[config.mk]
export PLATFORM = asap7
export DESIGN_NAME = fma_dot_seq
export DESIGN_NICKNAME = d
export VERILOG_FILES = /design/src/rtl/tmul_pkg.sv /design/src/rtl/fma_issue_tracker.sv /design/src/rtl/fma_dot_seq.sv
export SDC_FILE = /design/constraint.sdc
export NUM_CORES = 1
export LEC_CHECK = 0
export BUFFER_PORTS_ARGS = -buffer_cell BUFx2_ASAP7_75t_R
export CORE_MARGIN = 1.5
export CORE_UTILIZATION = 55
export CORNER = WC
export CTS_BUF_LIST = BUFx4_ASAP7_75t_R BUFx8_ASAP7_75t_R
export DETAILED_ROUTE_END_ITERATION = 7
export GPL_TIMING_DRIVEN = 0
export HOLD_SLACK_MARGIN = 3.0
export PLACE_DENSITY_LB_ADDON = 0.15
export SYNTH_ARGS = -nofsm -noshare
export SYNTH_HDL_FRONTEND = slang
export SYNTH_SLANG_ARGS = --single-unit
[constraint.sdc]
# times in ps, capacitances in fF
create_clock -name clk -period 4170 [get_ports clk]
set_input_delay 834 -clock clk [delete_from_list [all_inputs] [get_ports clk]]
set_output_delay 834 -clock clk [all_outputs]
set_load 1 [all_outputs]
[src/rtl/tmul_pkg.sv]
// Shared types for the TMUL operand sequencer: state encoding, datapath widths
// and the {valid, lane} tag that follows each issue through the FMA pipeline.
package tmul_pkg;

    localparam int OP_W  = 32;
    localparam int ACC_W = 64;

    typedef enum logic [2:0] {
        S_IDLE   = 3'd0,
        S_RUN_P0 = 3'd1,
        S_RUN_P1 = 3'd2,
        S_DRAIN  = 3'd3,
        S_DONE   = 3'd4
    } state_t;

    typedef struct packed {
        logic valid;
        logic lane;
    } tag_t;

endpackage

[src/rtl/fma_issue_tracker.sv]
// Two-stage tag pipeline mirroring the FMA latency, plus the select that
// forwards a lane's in-flight sum straight back into the FMA c input.
module fma_issue_tracker
    import tmul_pkg::*;
(
    input  logic             clk,
    input  logic             rst,
    input  logic             i_issue_valid,
    input  logic             i_issue_lane,
    input  logic [ACC_W-1:0] i_fma_out,
    input  logic [ACC_W-1:0] i_acc0,
    input  logic [ACC_W-1:0] i_acc1,
    output logic             o_tag1_valid,
    output tag_t             o_tag2,
    output logic [ACC_W-1:0] o_fwd_c
);

    tag_t r_tag1;
    tag_t r_tag2;

    // Shift each issue's tag along so stage 2 lines up with its FMA result.
    always_ff @(posedge clk or posedge rst) begin
        if (rst) begin
            r_tag1 <= '{valid: 1'b0, lane: 1'b0};
            r_tag2 <= '{valid: 1'b0, lane: 1'b0};
        end else begin
            r_tag2 <= r_tag1;
            r_tag1 <= '{valid: i_issue_valid, lane: i_issue_lane};
        end
    end

    // The lane's freshest sum is on fma_out when stage 2 holds that same lane.
    always_comb begin
        o_fwd_c = i_issue_lane ? i_acc1 : i_acc0;
        if (r_tag2.valid && (r_tag2.lane == i_issue_lane)) begin
            o_fwd_c = i_fma_out;
        end else begin
            o_fwd_c = i_issue_lane ? i_acc1 : i_acc0;
        end
    end

    assign o_tag1_valid = r_tag1.valid;
    assign o_tag2       = r_tag2;

endmodule

[src/rtl/fma_dot_seq.sv]
// Operand sequencer for the shared 32x32+64 FMA: interleaves two dot-product
// lanes so each lane's running sum can be fed back across the 2-cycle latency.
module fma_dot_seq
    import tmul_pkg::*;
#(
    parameter int K_MAX = 16,
    parameter int LEN_W = 5
) (
    input  logic             clk,
    input  logic             rst,
    input  logic             start,
    input  logic [LEN_W-1:0] len,
    input  logic [ACC_W-1:0] c_init0,
    input  logic [ACC_W-1:0] c_init1,
    input  logic             in_valid,
    output logic             in_ready,
    input  logic [OP_W-1:0]  in_a0,
    input  logic [OP_W-1:0]  in_b0,
    input  logic [OP_W-1:0]  in_a1,
    input  logic [OP_W-1:0]  in_b1,
    output logic [OP_W-1:0]  fma_a,
    output logic [OP_W-1:0]  fma_b,
    output logic [ACC_W-1:0] fma_c,
    input  logic [ACC_W-1:0] fma_out,
    output logic             busy,
    output logic             done,
    output logic [ACC_W-1:0] res0,
    output logic [ACC_W-1:0] res1,
    output logic             err
);

    state_t           r_state;
    state_t           w_state_nxt;
    logic [ACC_W-1:0] r_acc0;
    logic [ACC_W-1:0] r_acc1;
    logic [ACC_W-1:0] w_acc0_nxt;
    logic [ACC_W-1:0] w_acc1_nxt;
    logic [ACC_W-1:0] r_res0;
    logic [ACC_W-1:0] r_res1;
    logic [ACC_W-1:0] w_fwd_c;
    logic [LEN_W-1:0] r_cnt;
    logic [OP_W-1:0]  r_hold_a;
    logic [OP_W-1:0]  r_hold_b;
    logic [OP_W-1:0]  w_fma_a;
    logic [OP_W-1:0]  w_fma_b;
    logic             r_done;
    logic             r_err;
    logic             w_issue_valid;
    logic             w_issue_lane;
    logic             w_in_ready;
    logic             w_len_ok;
    logic             w_accept;
    logic             w_finish;
    logic             w_tag1_valid;
    tag_t             w_tag2;

    assign w_len_ok = (len != {LEN_W{1'b0}}) && (len <= LEN_W'(K_MAX));
    assign w_accept = (r_state == S_IDLE) && start && w_len_ok;
    // Leaving DRAIN once stage 1 is empty means the last result lands this cycle.
    assign w_finish = (r_state == S_DRAIN) && !w_tag1_valid;

    assign w_acc0_nxt = (w_tag2.valid && !w_tag2.lane) ? fma_out : r_acc0;
    assign w_acc1_nxt = (w_tag2.valid &&  w_tag2.lane) ? fma_out : r_acc1;

    fma_issue_tracker u_tracker (
        .clk           (clk),
        .rst           (rst),
        .i_issue_valid (w_issue_valid),
        .i_issue_lane  (w_issue_lane),
        .i_fma_out     (fma_out),
        .i_acc0        (r_acc0),
        .i_acc1        (r_acc1),
        .o_tag1_valid  (w_tag1_valid),
        .o_tag2        (w_tag2),
        .o_fwd_c       (w_fwd_c)
    );

    // State register.
    always_ff @(posedge clk or posedge rst) begin
        if (rst) begin
            r_state <= S_IDLE;
        end else begin
            r_state <= w_state_nxt;
        end
    end

    // Next-state decode and issue selection.
    always_comb begin
        w_state_nxt   = r_state;
        w_issue_valid = 1'b0;
        w_issue_lane  = 1'b0;
        w_fma_a       = {OP_W{1'b0}};
        w_fma_b       = {OP_W{1'b0}};
        w_in_ready    = 1'b0;
        case (r_state)
            S_IDLE: begin
                if (w_accept) begin
                    w_state_nxt = S_RUN_P0;
                end else begin
                    w_state_nxt = S_IDLE;
                end
            end
            S_RUN_P0: begin
                w_in_ready = 1'b1;
                if (in_valid) begin
                    w_issue_valid = 1'b1;
                    w_issue_lane  = 1'b0;
                    w_fma_a       = in_a0;
                    w_fma_b       = in_b0;
                    w_state_nxt   = S_RUN_P1;
                end else begin
                    w_state_nxt = S_RUN_P0;
                end
            end
            S_RUN_P1: begin
                w_issue_valid = 1'b1;
                w_issue_lane  = 1'b1;
                w_fma_a       = r_hold_a;
                w_fma_b       = r_hold_b;
                if (r_cnt == LEN_W'(1)) begin
                    w_state_nxt = S_DRAIN;
                end else begin
                    w_state_nxt = S_RUN_P0;
                end
            end
            S_DRAIN: begin
                if (w_finish) begin
                    w_state_nxt = S_DONE;
                end else begin
                    w_state_nxt = S_DRAIN;
                end
            end
            S_DONE: begin
                w_state_nxt = S_IDLE;
            end
            default: begin
                w_state_nxt = S_IDLE;
            end
        endcase
    end

    // Accumulators, step counter, lane-1 holding register and result/flag registers.
    always_ff @(posedge clk or posedge rst) begin
        if (rst) begin
            r_acc0   <= {ACC_W{1'b0}};
            r_acc1   <= {ACC_W{1'b0}};
            r_cnt    <= {LEN_W{1'b0}};
            r_hold_a <= {OP_W{1'b0}};
            r_hold_b <= {OP_W{1'b0}};
            r_res0   <= {ACC_W{1'b0}};
            r_res1   <= {ACC_W{1'b0}};
            r_done   <= 1'b0;
            r_err    <= 1'b0;
        end else begin
            if (w_accept) begin
                r_acc0 <= c_init0;
                r_acc1 <= c_init1;
                r_cnt  <= len;
            end else begin
                r_acc0 <= w_acc0_nxt;
                r_acc1 <= w_acc1_nxt;
                if (r_state == S_RUN_P1) begin
                    r_cnt <= r_cnt - LEN_W'(1);
                end
            end
            if ((r_state == S_RUN_P0) && in_valid) begin
                r_hold_a <= in_a1;
                r_hold_b <= in_b1;
            end
            // Results are taken from the post-capture sums so they appear with done.
            if (w_finish) begin
                r_res0 <= w_acc0_nxt;
                r_res1 <= w_acc1_nxt;
            end
            r_done <= w_finish;
            r_err  <= (r_state == S_IDLE) && start && !w_len_ok;
        end
    end

    assign in_ready = w_in_ready;
    assign fma_a    = w_fma_a;
    assign fma_b    = w_fma_b;
    assign fma_c    = w_issue_valid ? w_fwd_c : {ACC_W{1'b0}};
    assign busy     = (r_state != S_IDLE);
    assign done     = r_done;
    assign res0     = r_res0;
    assign res1     = r_res1;
    assign err      = r_err;

endmodule
[asap7_excerpts/config.mk]
# Excerpt of asap7/config.mk
# The design's config.mk overrides what is set with ?=.
export DONT_USE_CELLS          = *x1p*_ASAP7* *xp*_ASAP7*
export DONT_USE_CELLS          += SDF* ICG*
export IO_PLACER_H             ?= M4
export IO_PLACER_V             ?= M5
export PLACE_DENSITY ?= 0.60
export MIN_ROUTING_LAYER       ?= M2
export MIN_CLK_ROUTING_LAYER   ?= M4
export MAX_ROUTING_LAYER       ?= M7
[asap7_excerpts/tech.lef]
# Excerpt of asap7/lef/asap7_tech_1x_201209.lef
LAYER M1
  TYPE ROUTING ;
  DIRECTION VERTICAL ;
  PITCH 0.036 ;
  WIDTH 0.018 ;
END M1
LAYER M2
  TYPE ROUTING ;
  DIRECTION HORIZONTAL ;
  WIDTH 0.018 ;
  PITCH 0.045 0.036 ;
END M2
LAYER M3
  TYPE ROUTING ;
  DIRECTION VERTICAL ;
  PITCH 0.036 ;
  WIDTH 0.018 ;
END M3
LAYER M4
  TYPE ROUTING ;
  DIRECTION HORIZONTAL ;
  PITCH 0.048 ;
  WIDTH 0.024 ;
END M4
LAYER M5
  TYPE ROUTING ;
  DIRECTION VERTICAL ;
  PITCH 0.048 ;
  WIDTH 0.024 ;
END M5
LAYER M6
  TYPE ROUTING ;
  DIRECTION HORIZONTAL ;
  PITCH 0.064 ;
  WIDTH 0.032 ;
END M6
LAYER M7
  TYPE ROUTING ;
  DIRECTION VERTICAL ;
  PITCH 0.064 ;
  WIDTH 0.032 ;
  TYPE ROUTING ;
  DIRECTION VERTICAL ;
END M7
# Excerpt of asap7/lef/asap7sc7p5t_28_R_1x_220121a.lef
SITE asap7sc7p5t
  CLASS CORE ;
  SIZE 0.054 BY 0.270 ;
END asap7sc7p5t
[asap7_excerpts/setRC.tcl]
# Excerpt of asap7/setRC.tcl
# Resistance in kohm and capacitance in fF, per um of wire. Final timing uses extracted values instead.
set_layer_rc -layer M2 -resistance 4.62311E-02 -capacitance 1.84542E-01
set_layer_rc -layer M3 -resistance 3.63251E-02 -capacitance 1.53955E-01
set_layer_rc -layer M4 -resistance 2.03083E-02 -capacitance 1.89434E-01
set_layer_rc -layer M5 -resistance 1.93005E-02 -capacitance 1.71593E-01
set_layer_rc -layer M6 -resistance 1.18619E-02 -capacitance 1.76146E-01
set_layer_rc -layer M7 -resistance 1.25311E-02 -capacitance 1.47030E-01
set_wire_rc -signal -resistance 3.23151E-02 -capacitance 1.73323E-01
set_wire_rc -clock -resistance 5.13971E-02 -capacitance 1.44549E-01
[asap7_excerpts/cells.lib]
/* Parts of the Liberty data used for synthesis and timing (excerpt, values as in the source). It
   holds, for a selection of cell families, the type with the most total area after synthesis of the
   first run. It also covers part of the worst setup path after layout of the first run. Some of
   that path's arcs have their delay table, with only the index points near the path's slews and
   loads. Where several tables fit an arc's edges, the slowest sets its delay; tables that set no
   delay on this path are left out. All files have the units and conditions of the first. Other
   cells, attributes and tables are omitted. */
/* asap7/lib/NLDM/asap7sc7p5t_AO_RVT_SS_nldm_211120.lib.gz */
library (asap7sc7p5t_AO_RVT_SS_nldm_211120) {
  delay_model : table_lookup;
  capacitive_load_unit (1,ff);
  leakage_power_unit : "1pW";
  time_unit : "1ps";
  voltage_unit : "1V";
  nom_temperature : 100;
  nom_voltage : 0.63;
  operating_conditions (PVT_0P63V_100C) {
    process : 1;
    temperature : 100;
    voltage : 0.63;
  }
  lu_table_template (delay_template_7x7_x1) {
    variable_1 : input_net_transition;
    variable_2 : total_output_net_capacitance;
  }
  cell (AOI22x1_ASAP7_75t_R) {
    area : 0.1458;
    pin (Y) {
      direction : output;
      function : "(!A1 * !B1) + (!A1 * !B2) + (!A2 * !B1) + (!A2 * !B2)";
      max_capacitance : 46.08;
      timing () {
        related_pin : "A1";
        timing_sense : negative_unate;
        timing_type : combinational;
        when : "(A2 * !B1 * B2)";
        cell_fall (delay_template_7x7_x1) {
          index_1 ("40, 80");
          index_2 ("0.72, 1.44, 2.88");
          values ( \
            "18.701, 22.7679, 30.1138", \
            "24.2119, 29.4401, 38.2002" \
          );
        }
      }
    }
    pin (A1) {
      direction : input;
      capacitance : 0.987656;
    }
    pin (A2) {
      direction : input;
      capacitance : 1.12209;
    }
    pin (B1) {
      direction : input;
      capacitance : 0.901128;
    }
    pin (B2) {
      direction : input;
      capacitance : 1.03835;
    }
  }
}
/* asap7/lib/NLDM/asap7sc7p5t_INVBUF_RVT_SS_nldm_220122.lib.gz */
library (asap7sc7p5t_INVBUF_RVT_SS_nldm_211120) {
  lu_table_template (delay_template_7x7_x1) {
    variable_1 : input_net_transition;
    variable_2 : total_output_net_capacitance;
  }
  cell (BUFx2_ASAP7_75t_R) {
    area : 0.0729;
    leakage_power () {
      value : 1885.9;
    }
    pin (Y) {
      direction : output;
      function : "A";
      max_capacitance : 92.16;
    }
    pin (A) {
      direction : input;
      capacitance : 0.5065;
    }
  }
  cell (BUFx3_ASAP7_75t_R) {
    area : 0.08748;
    pin (Y) {
      direction : output;
      function : "A";
      max_capacitance : 92.16;
      timing () {
        related_pin : "A";
        timing_sense : positive_unate;
        timing_type : combinational;
        cell_rise (delay_template_7x7_x1) {
          index_1 ("20, 40");
          index_2 ("11.52, 23.04");
          values ( \
            "50.2205, 75.0318", \
            "56.9299, 81.7746" \
          );
        }
      }
    }
    pin (A) {
      direction : input;
      capacitance : 0.587707;
    }
  }
  cell (INVx1_ASAP7_75t_R) {
    area : 0.04374;
    leakage_power () {
      value : 707.158;
    }
    pin (Y) {
      direction : output;
      function : "!A";
      max_capacitance : 46.08;
    }
    pin (A) {
      direction : input;
      capacitance : 0.578766;
    }
  }
}
/* asap7/lib/NLDM/asap7sc7p5t_OA_RVT_SS_nldm_211120.lib.gz */
library (asap7sc7p5t_OA_RVT_SS_nldm_211120) {
  cell (OA21x2_ASAP7_75t_R) {
    area : 0.10206;
    leakage_power () {
      value : 2495.68;
    }
    pin (Y) {
      direction : output;
      function : "(A1 * B) + (A2 * B)";
      max_capacitance : 92.16;
    }
    pin (A1) {
      direction : input;
      capacitance : 0.513005;
    }
    pin (A2) {
      direction : input;
      capacitance : 0.542924;
    }
    pin (B) {
      direction : input;
      capacitance : 0.531608;
    }
  }
}
/* asap7/lib/NLDM/asap7sc7p5t_SEQ_RVT_SS_nldm_220123.lib */
library (asap7sc7p5t_SEQ_RVT_SS_nldm_220123) {
  cell (DFFASRHQNx1_ASAP7_75t_R) {
    area : 0.37908;
    leakage_power () {
      value : 4004.39;
    }
    pin (QN) {
      direction : output;
      function : "IQN";
      max_capacitance : 46.08;
    }
    pin (CLK) {
      direction : input;
      capacitance : 0.433982;
    }
    pin (D) {
      direction : input;
      capacitance : 0.527811;
    }
    pin (RESETN) {
      direction : input;
      capacitance : 0.704025;
    }
    pin (SETN) {
      direction : input;
      capacitance : 1.02641;
    }
    ff (IQN,IQNN) {
      clear : "!SETN";
      clocked_on : "CLK";
      next_state : "!D";
      preset : "!RESETN";
    }
  }
}
/* asap7/lib/NLDM/asap7sc7p5t_SIMPLE_RVT_SS_nldm_211120.lib.gz */
library (asap7sc7p5t_SIMPLE_RVT_SS_nldm_211120) {
  lu_table_template (delay_template_7x7_x1) {
    variable_1 : input_net_transition;
    variable_2 : total_output_net_capacitance;
  }
  cell (NAND2x1_ASAP7_75t_R) {
    area : 0.08748;
    pin (Y) {
      direction : output;
      function : "(!A) + (!B)";
      max_capacitance : 46.08;
      timing () {
        related_pin : "B";
        timing_sense : negative_unate;
        timing_type : combinational;
        cell_rise (delay_template_7x7_x1) {
          index_1 ("10, 20");
          index_2 ("0.72, 1.44, 2.88, 5.76");
          values ( \
            "13.9611, 18.9133, 28.3629, 46.9443", \
            "17.548, 22.3197, 31.8669, 50.5575" \
          );
        }
      }
    }
    pin (A) {
      direction : input;
      capacitance : 0.924899;
    }
    pin (B) {
      direction : input;
      capacitance : 0.924444;
    }
  }
  cell (OR3x1_ASAP7_75t_R) {
    area : 0.08748;
    leakage_power () {
      value : 1201.74;
    }
    pin (Y) {
      direction : output;
      function : "(A) + (B) + (C)";
      max_capacitance : 46.08;
      timing () {
        related_pin : "C";
        timing_sense : positive_unate;
        timing_type : combinational;
        cell_rise (delay_template_7x7_x1) {
          index_1 ("40, 80");
          index_2 ("1.44, 2.88, 5.76");
          values ( \
            "36.9696, 46.4907, 65.1122", \
            "45.4454, 54.9813, 73.7287" \
          );
        }
      }
    }
    pin (A) {
      direction : input;
      capacitance : 0.549179;
    }
    pin (B) {
      direction : input;
      capacitance : 0.510903;
    }
    pin (C) {
      direction : input;
      capacitance : 0.511424;
    }
  }
}
[The excerpt's cells in the synthesized netlist of the first run]
Instances and area
  DFFASRHQNx1: count 333, area 126.234 µm²
  OA21x2: count 325, area 33.170 µm²
  OR3x1: count 197, area 17.234 µm²
  BUFx2: count 234, area 17.059 µm²
  INVx1: count 267, area 11.679 µm²
  NAND2x1: count 132, area 11.547 µm²
  AOI22x1: count 64, area 9.331 µm²
  BUFx3: count 61, area 5.336 µm²
  other types (22): count 501, area 49.149 µm²
  all cells: count 2114, area 280.738 µm²

[Slew, load and delay along the final worst setup path of the first run]
With extracted wires. A load is pins plus wire; the timer also models wire resistance, so a delay can differ from the table's value at that load.
Launch
  path kind: input to output
  arrival at the input port: 834.0 ps
Arc by arc
  BUFx2: arc A->Y, edge in and out fall->fall, input wire delay 0.4 ps, input slew 1.3 ps, fanout 2, load capacitance 1.76 fF, arc delay 27.4 ps, output arrival 861.9 ps
  NAND2x1: arc B->Y, edge in and out fall->rise, input wire delay 0.1 ps, input slew 16.6 ps, fanout 3, load capacitance 2.51 fF, arc delay 28.1 ps, output arrival 890.0 ps
  OR3x1: arc C->Y, edge in and out rise->rise, input wire delay 0.3 ps, input slew 47.2 ps, fanout 3, load capacitance 1.77 fF, arc delay 40.7 ps, output arrival 931.0 ps
  BUFx3: arc A->Y, edge in and out rise->rise, input wire delay 0.1 ps, input slew 31.8 ps, fanout 10, load capacitance 13.72 fF, arc delay 57.4 ps, output arrival 988.5 ps
  BUFx4f: arc A->Y, edge in and out rise->rise, input wire delay 2.5 ps, input slew 75.3 ps, fanout 10, load capacitance 12.60 fF, arc delay 58.6 ps, output arrival 1049.6 ps
  AOI22x1: arc A1->Y, edge in and out rise->fall, input wire delay 3.6 ps, input slew 56.2 ps, fanout 1, load capacitance 0.63 fF, arc delay 20.3 ps, output arrival 1073.5 ps
  OA211x2: arc C->Y, edge in and out fall->fall, input wire delay 0.1 ps, input slew 30.7 ps, fanout 1, load capacitance 0.68 fF, arc delay 60.9 ps, output arrival 1134.5 ps
  BUFx3: arc A->Y, edge in and out fall->fall, input wire delay 0.1 ps, input slew 20.4 ps, fanout 1, load capacitance 0.62 fF, arc delay 28.3 ps, output arrival 1162.8 ps
  BUFx2: arc A->Y, edge in and out fall->fall, input wire delay 0.0 ps, input slew 9.9 ps, fanout 1, load capacitance 2.67 fF, arc delay 33.0 ps, output arrival 1195.9 ps
At the end point
  arrival: 1196.6 ps
  data required time: 3336.0 ps
  slack: 2139.4 ps

==> flow_summary.yaml, run 1 <==
sta:
  setup_tns_ps: 0
  period_share_pct: 48.69
  hold_viol: 0
  final_max_slew_viol_count: 0
  worstMarginPinSlew_ps: 113.0
  min_period_ps: 2031
  relSlewSlack_pct: 64.68
  worst_hold_slack_ps: 68.79
  setup_viol: 0
  fmax_ghz: 0.4925
  rsz0062_at_grt: "false"
  fin_worst_skew_ps: 8.783
hold_path:
  min-delay-start: "u_tracker.r_tag1[0]$_DFF_PP0_"
  hold_path_class: "register to register"
  holdPathStages: 1
  whs_endpoint: "u_tracker.o_tag2[0]$_DFF_PP0_"
route:
  drt_iter0_markers: 565
  num_vias: 24630
  route.m3.wl_um: 4241
  drc: 0
  ant_nets: 0
  totalWireLength_um: 9076
  routed_via_density: 7.508
  post_drt_wl_per_cell_um: 2.767
  firstDrtPassIters: 4
  route.m4.wl_um: 1519
  m2_length_um: 2755
synthesis:
  yosysSeqAreaShare_pct: 44.96
  synth_warnings: 1
  netlist_instances: 2114
  syn_area_um2: 280.7
  syn_avg_cell_area_um2: 0.1328
  synth_seq_cells: 333
  synth_cell_types: 30
cts:
  cts_tree: "built"
  root_buffer: "BUFx8"
  cts_resized: 0
  cts_hold_buf: 0
  clock-sinks: 333
  cts_setup_buffers: 0
  clock_path_buffers: 3
  path_clk_slew_ps: 22
  htreeDepth: 2
  numCtsBuffers: 42
  clk_latency_ps: 124
pwr:
  p_leak_nw: 3815
  p_per_area_nw_per_um2: 1394
  vdd_ir_drop_max_v: 0.0006243
  totalPowerFinal_mw: 0.4971
worst_setup_path:
  cp_max_fo: 10
  r2r_end: "r_acc0[49]$_DFF_PP0_"
  worst_setup_path_start_kind: "input port"
  path_class: "input port to output port"
  r2r_slack_ps: 3670
  crit_arrival_ps: 1197
  crit_start: "in_valid"
  reg2reg_depth: 6
  r2r-start: "r_state[0]$_DFF_PP0_"
  worstPathRequired_ps: 3336
  end_kind: "output port"
global_route:
  grt_overflow: 0
  grt_pass1_wl_um: 12950
  grt_pass1_vias: 21910
  grt_usage_pct: 16.01
  grt_max_degree: 40
placement:
  io_buffers: 588
  place_congestion: 0.6233
  dp_hpwl_um: 7217
floorplan:
  num_rows: 83
  die_w_um: 25.59
  dieHeight_um: 25.59
  start_util_pct: 55.50
  core-area_um2: 505.8
  dieArea_um2: 655.0
  io_pins: 589
cells_and_area:
  mostFrequentLayoutCell: "BUFx2"
  seq_area_um2: 126.2
  mostFrequentLayoutCells: "822 x BUFx2, 333 x DFFASRHQNx1, 333 x TIEHIx1"
  n_antenna_cell: 0
  multi_input_area_um2: 118.2
  layout-drive-gt1-share_pct: 46.66
  fillers: 2777
  area_growth_pct: 27.05
  finalNetCount: 3417
outcome:
  status: "completed"
run:
  maxCapViolCount: 0
-- cell usage after synthesis (all sizes together) --
cell type | n | area [um2]
BUF | 311 | 24.41
DFFASRHQN | 333 | 126.2
OA33 | 1 | 0.1458
AO32 | 65 | 7.582
OR4 | 2 | 0.2041
AND3 | 69 | 6.036
OA221 | 1 | 0.2333
NOR2 | 66 | 5.832
OA21 | 325 | 33.17
NAND2 | 134 | 11.84
AO21 | 130 | 11.37
OR2 | 66 | 5.774
OR3 | 197 | 17.23
OA211 | 65 | 7.582
AND4 | 3 | 0.3062
TIEHI | 1 | 0.04374
AND5 | 1 | 0.1166
XNOR2 | 6 | 0.9623
OAI21 | 1 | 0.1166
AND2 | 4 | 0.4082
AOI22 | 64 | 9.331
INV | 269 | 11.81
-- power by group --
part / leakage (nW) / internal, mW / total, mW / switching, mW
registers: 859 / 0.135 / 0.159 / 0.0228
logic: 2760 / 0.146 / 0.275 / 0.126
clock network: 193 / 0.0366 / 0.0633 / 0.0266
-- layout make-up --
type	count	area share [%]
Clock buffer	63	2.845
Timing Repair Buffer	598	12.88
Inverter	269	3.323
Buffer	311	6.843
Tap cell	166	1.357
Clock inverter	7	0.1185
Multi-Input combinational cell	1200	33.15
Sequential cell	333	35.39
Tie cell	333	4.084
-- logic make-up after synthesis --
group	count (synthesis)	share of synthesized area, %
compound gates	652	24.77
simple gates	542	17.01
buf+inv	580	12.90
xor+xnor	6	0.3428
flops	333	44.96
other cells	1	0.01558
-- layer usage --
metal	vias to the layer above	track usage (%)	share of wire, %
M7	-	0	0
M6	0	0	0
M5	0	5.357	6.2
M4	478	6.735	17
M3	2426	32.18	47
M2	13130	34.56	30
M1	8595	-	-
-- worst max-delay path, stage by stage --
cell and delay (ps):
BUFx2 27, NAND2x1 28, OR3x1 41, BUFx3 57, BUFx4f 59, AOI22x1 20, OA211x2 61, BUFx3 28
BUFx2 33
-- registers in the layout, indices dropped and copies added, names as in the netlist --
name / flops
done: 1
err: 1
r_acc0: 64
r_acc1: 64
r_cnt: 5
r_hold_a: 32
r_hold_b: 32
r_state: 2
res0: 64
res1: 64
u_tracker.o_tag1_valid: 1
u_tracker.o_tag2: 2
u_tracker.r_tag1: 1
-- worst max-delay path by stage --
stage	end	slack, ps
2_1_floorplan	done$_DFF_PP0_	1709
3_3_place_gp	res0[2]$_DFFE_PP0P_	1223
3_5_place_dp	fma_c[41]	2140
4_1_cts	fma_c[41]	2139
5_1_grt	fma_c[29]	2130
6_report	fma_c[41]	2139
-- through the flow --
step / area [um2] / std cells / worst slack, ps / util, %
after global routing: 356.7 / 3280 / 2130 / 70.51
final: 356.7 / 3280 / 2139 / 70.51
after floorplan: 295.3 / 2446 / 1709 / -
after detailed placement: 346.1 / 3210 / 2140 / 68.42
after global placement: 343.0 / 3200 / 1223 / 67.80
after CTS: 356.7 / 3280 / 2139 / 70.51
Note: power is estimated with default switching activity, not from simulation.
==> run 2: changes to the inputs <==
clock period = 1880 ps   (was 4170 ps; I/O delays follow)
==> run 2 against run 1 <==
Power is 120% higher; combinational power is 120% higher; utilization is 0.061 points higher; worst hold slack better by 0.24 ps; design area barely moved; clock power increased by 130%; sequential power rose by 120%; first-iteration DRC count up 1.4%; worst setup slack lost 1400 ps; clock-buffer cell count grew 5; critical endpoint is now fma_c[40].
==> flow_summary.yaml, run 2 (synthesis gave the netlist of run 1 again) <==
worst_setup_path:
  worst_setup_path_start_kind: "input port"
  max_stage_delay_ps: 61
  cp_cell_sequence: "BUFx2 > NAND2x1 > OR3x1 > BUFx3 > BUFx4f > AOI22x1 > OA211x2 > BUFx3 > BUFx2"
  r2r_slack_ps: 1385
  worstPathRequired_ps: 1504
  end_kind: "output port"
  crit_arrival_ps: 736
  cp_max_fo: 10
  r2r-start: "r_state[1]$_DFF_PP0_"
  r2r_end: "r_acc0[15]$_DFF_PP0_"
  reg2reg_depth: 7
  critical_path.slowest_cell: "OA211x2"
  path_class: "input port to output port"
sta:
  final_max_slew_viol_count: 0
  fmax_ghz: 0.8993
  relSlewSlack_pct: 54.98
  fin_worst_skew_ps: 8.221
  setup_tns_ps: 0
  worstMarginPinSlew_ps: 144.1
  period_share_pct: 59.15
  rsz0062_at_grt: "false"
  hold_viol: 0
  min_period_ps: 1112
  setup_viol: 0
hold_path:
  whs_endpoint: "u_tracker.o_tag2[0]$_DFF_PP0_"
  min-delay-start: "u_tracker.r_tag1[0]$_DFF_PP0_"
  holdPathStages: 1
  hold_path_class: "register to register"
cts:
  htreeDepth: 2
  clk_latency_ps: 122
  cts_setup_buffers: 0
  clock-sinks: 333
  root_buffer: "BUFx8"
  numCtsBuffers: 42
  cts_resized: 0
  cts_hold_buf: 0
  cts_tree: "built"
  path_clk_slew_ps: 21
  clock_path_buffers: 3
cells_and_area:
  finalNetCount: 3413
  fin_area_um2: 357.0
  n_antenna_cell: 0
  layout-drive-gt1-share_pct: 46.68
  seq_area_um2: 126.2
  fillers: 2743
  mostFrequentLayoutCells: "822 x BUFx2, 333 x DFFASRHQNx1, 333 x TIEHIx1"
  multi_input_area_um2: 118.2
  mostFrequentLayoutCell: "BUFx2"
  postLayoutCoreUtil_pct: 70.57
  area_growth_pct: 27.16
floorplan:
  io_pins: 589
  dieHeight_um: 25.59
  start_util_pct: 55.50
  core-area_um2: 505.8
  die_w_um: 25.59
  num_rows: 83
  dieArea_um2: 655.0
global_route:
  grt_overflow: 0
  grt_max_degree: 60
  grt_pass1_vias: 21990
  grt_pass1_wl_um: 12990
  grt_usage_pct: 15.99
pwr:
  p_per_area_nw_per_um2: 3093
  vdd_ir_drop_max_v: 0.001320
  p_leak_nw: 3820
placement:
  dp_hpwl_um: 7173
  placed_area_um2: 345.5
  io_buffers: 588
  place_congestion: 0.6139
route:
  ant_nets: 0
  totalWireLength_um: 9045
  firstDrtPassIters: 6
  drc: 0
  num_vias: 24750
  drt_iter0_markers: 573
  routed_via_density: 7.542
  post_drt_wl_per_cell_um: 2.757
run:
  maxCapViolCount: 0
outcome:
  status: "completed"
## run 2: worst max-delay path by stage
stage / to / cells past startpoint / from
floorplan: done$_DFF_PP0_ / 1 / rst
global placement: res1[58]$_DFFE_PP0P_ / 2 / rst
detailed placement: fma_c[40] / 9 / in_valid
CTS: fma_c[40] / 9 / in_valid
global route: fma_c[40] / 9 / in_valid
finish: fma_c[40] / 9 / in_valid
## run 2: worst max-delay path: cells and delay by family
kind                   cells  cell delay (ps)
AO/OA/AOI/OAI              2               83
buffers and inverters      5              204
AND/OR/NAND/NOR            2               68
## run 2: power by group
group / internal, mW / switching, mW
Clock: 0.0879 / 0.0588
Combinational: 0.324 / 0.279
Sequential: 0.300 / 0.0499
Total: 0.712 / 0.388
## run 2: per-stage QoR
stage | setup slack (ps) | power [mW] | hold slack, ps | instances
after floorplan | 704.1 | 0.8006 | 67.23 | 2446
after global placement | 409.7 | 0.9470 | 68.76 | 3200
after detailed placement | 764.9 | 0.9521 | 68.93 | 3206
after CTS | 766.2 | 1.100 | 69.10 | 3281
after global routing | 749.9 | 1.139 | 71.68 | 3281
final | 768.0 | 1.104 | 69.03 | 3281
## run 2: cell type report
| cell class | instances | share of cell area [%] |
|---|---|---|
| Timing Repair Buffer | 594 | 12.71 |
| Clock inverter | 7 | 0.1144 |
| Inverter | 269 | 3.329 |
| Multi-Input combinational cell | 1200 | 33.12 |
| Tap cell | 166 | 1.356 |
| Buffer | 311 | 6.837 |
| Sequential cell | 333 | 35.36 |
| Clock buffer | 68 | 3.088 |
| Tie cell | 333 | 4.080 |
## run 2: per-layer routing
metal  routed length (um)  global-route usage [%]  vias up
M1                      -                       -     8592
M2                   2700                   33.90    13160
M3                   4227                   32.28     2497
M4                   1527                   6.889      484
M5                    579                   5.672        8
M6                      9                 0.08515        0
M7                      0                       0        -
==> run 3: changes to the inputs <==
CORE_UTILIZATION = 50   (was 55)
clock period = 1006 ps   (was 1880 ps; I/O delays follow)
==> run 3 against run 2 <==
Die area is 8.8% higher; combinational power is 86% higher; sequential power is 87% higher.
==> flow_summary.yaml, run 3 (synthesis gave the netlist of run 1 again) <==
outcome:
  status: "completed"
worst_setup_path:
  worst_setup_path_start_kind: "register"
  worstPathRequired_ps: 805
  cp_max_fo: 10
  path_class: "register to output port"
  cp_cell_sequence: "AND2x4 > NAND2x2 > INVx2 > OA21x2 > BUFx3 > BUFx2 > OA211x2 > BUFx3 > BUFx2"
  max_stage_delay_ps: 121
  critical_path.slowest_cell: "DFFASRHQNx1"
  crit_arrival_ps: 635
  end_kind: "output port"
route:
  drc: 0
  post_drt_wl_per_cell_um: 2.807
  routed_via_density: 7.479
  drt_iter0_markers: 630
  totalWireLength_um: 9240
  ant_nets: 0
  firstDrtPassIters: 4
  num_vias: 24620
global_route:
  grt_max_degree: 54
  grt_pass1_wl_um: 13270
  grt_usage_pct: 15.07
  grt_overflow: 0
  grt_pass1_vias: 21820
cts:
  path_clk_slew_ps: 22
  clock_path_buffers: 3
  root_buffer: "BUFx8"
  cts_hold_buf: 0
  cts_tree: "built"
  clock-sinks: 333
  htreeDepth: 2
  numCtsBuffers: 43
  cts_resized: 0
  clk_latency_ps: 124
  cts_setup_buffers: 0
cells_and_area:
  area_growth_pct: 27.42
  fillers: 3144
  layout-drive-gt1-share_pct: 46.73
  n_antenna_cell: 0
  finalNetCount: 3415
  seq_area_um2: 126.2
  multi_input_area_um2: 118.2
  mostFrequentLayoutCells: "822 x BUFx2, 333 x DFFASRHQNx1, 333 x TIEHIx1"
  mostFrequentLayoutCell: "BUFx2"
  postLayoutCoreUtil_pct: 64.39
floorplan:
  num_rows: 87
  dieHeight_um: 26.70
  start_util_pct: 50.53
  die_w_um: 26.70
  io_pins: 589
  core-area_um2: 555.6
  dieArea_um2: 712.6
pwr:
  totalPowerFinal_mw: 2.067
  p_per_area_nw_per_um2: 5779
  vdd_ir_drop_max_v: 0.001498
  p_leak_nw: 3830
placement:
  io_buffers: 588
  place_congestion: 0.6119
  dp_hpwl_um: 7337
sta:
  final_max_slew_viol_count: 0
  worstMarginPinSlew_ps: 132.4
  rsz0062_at_grt: "false"
  fmax_ghz: 1.196
  min_period_ps: 835.8
  relSlewSlack_pct: 58.62
  setup_viol: 0
  hold_viol: 0
  period_share_pct: 83.08
  fin_worst_skew_ps: 9.303
hold_path:
  hold_path_class: "register to register"
run:
  maxCapViolCount: 0
[run 3: final cells by class]
| type | count | area share [%] |
|---|---|---|
| tie cells | 333 | 4.072 |
| repair buffers | 595 | 12.71 |
| clock inverters | 6 | 0.1264 |
| multi-input cells | 1200 | 33.05 |
| flip-flops and latches | 333 | 35.29 |
| well taps | 174 | 1.418 |
| plain buffers | 311 | 6.823 |
| clock buffers | 71 | 3.187 |
| inverters | 269 | 3.322 |
[run 3: worst paths after layout]
kind | slack, ps | cells after the start | from | to
max | 170 | 9 | done$_DFF_PP0_ | fma_c[39]
max in group asynchronous | 641 | 5 | rst | res1[57]$_DFFE_PP0P_
max reg2reg | 515 | 7 | r_state[1]$_DFF_PP0_ | r_acc0[7]$_DFF_PP0_
min reg2reg | 69 | 1 | u_tracker.r_tag1[0]$_DFF_PP0_ | u_tracker.o_tag2[0]$_DFF_PP0_
min | 69 | 1 | u_tracker.r_tag1[0]$_DFF_PP0_ | u_tracker.o_tag2[0]$_DFF_PP0_
min in group asynchronous | 102 | 2 | rst | res0[33]$_DFFE_PP0P_
[run 3: report_power, final]
group          switching [mW]  internal, mW
combinational           0.520         0.606
sequential             0.0945         0.560
clock                   0.112         0.170
[run 3: critical path, delay by kind of cell (launching register included)]
family	cells	cell delay [ps]
AOI/OAI and AO/OA	2	102
buffers and inverters	5	197
DFF	1	121
and+or+nand+nor	2	86
[run 3: metal layers]
metal,track usage (%),routed length [um],vias up,part of all wire (%)
M3,30.31,4339,2367,47
M5,5.141,571,10,6.2
M4,6.265,1437,460,16
M2,32.44,2892,13190,31
M7,0,0,-,0
M6,0,0,0,0
M1,-,-,8597,-
[run 3: per-stage QoR]
stage | cells | TNS (ps) | cell area (um2) | worst slack, ps | hold slack, ps
after global placement | 3208 | -85324 | 343.2 | -277.8 | 68.44
after global routing | 3292 | 0 | 357.7 | 148.4 | 69.81
after floorplan | 2446 | 0 | 295.3 | 4.904 | 67.23
after CTS | 3292 | 0 | 357.7 | 164.6 | 69.19
after detailed placement | 3215 | 0 | 345.9 | 243.9 | 68.95
final | 3292 | 0 | 357.7 | 170.2 | 69.08
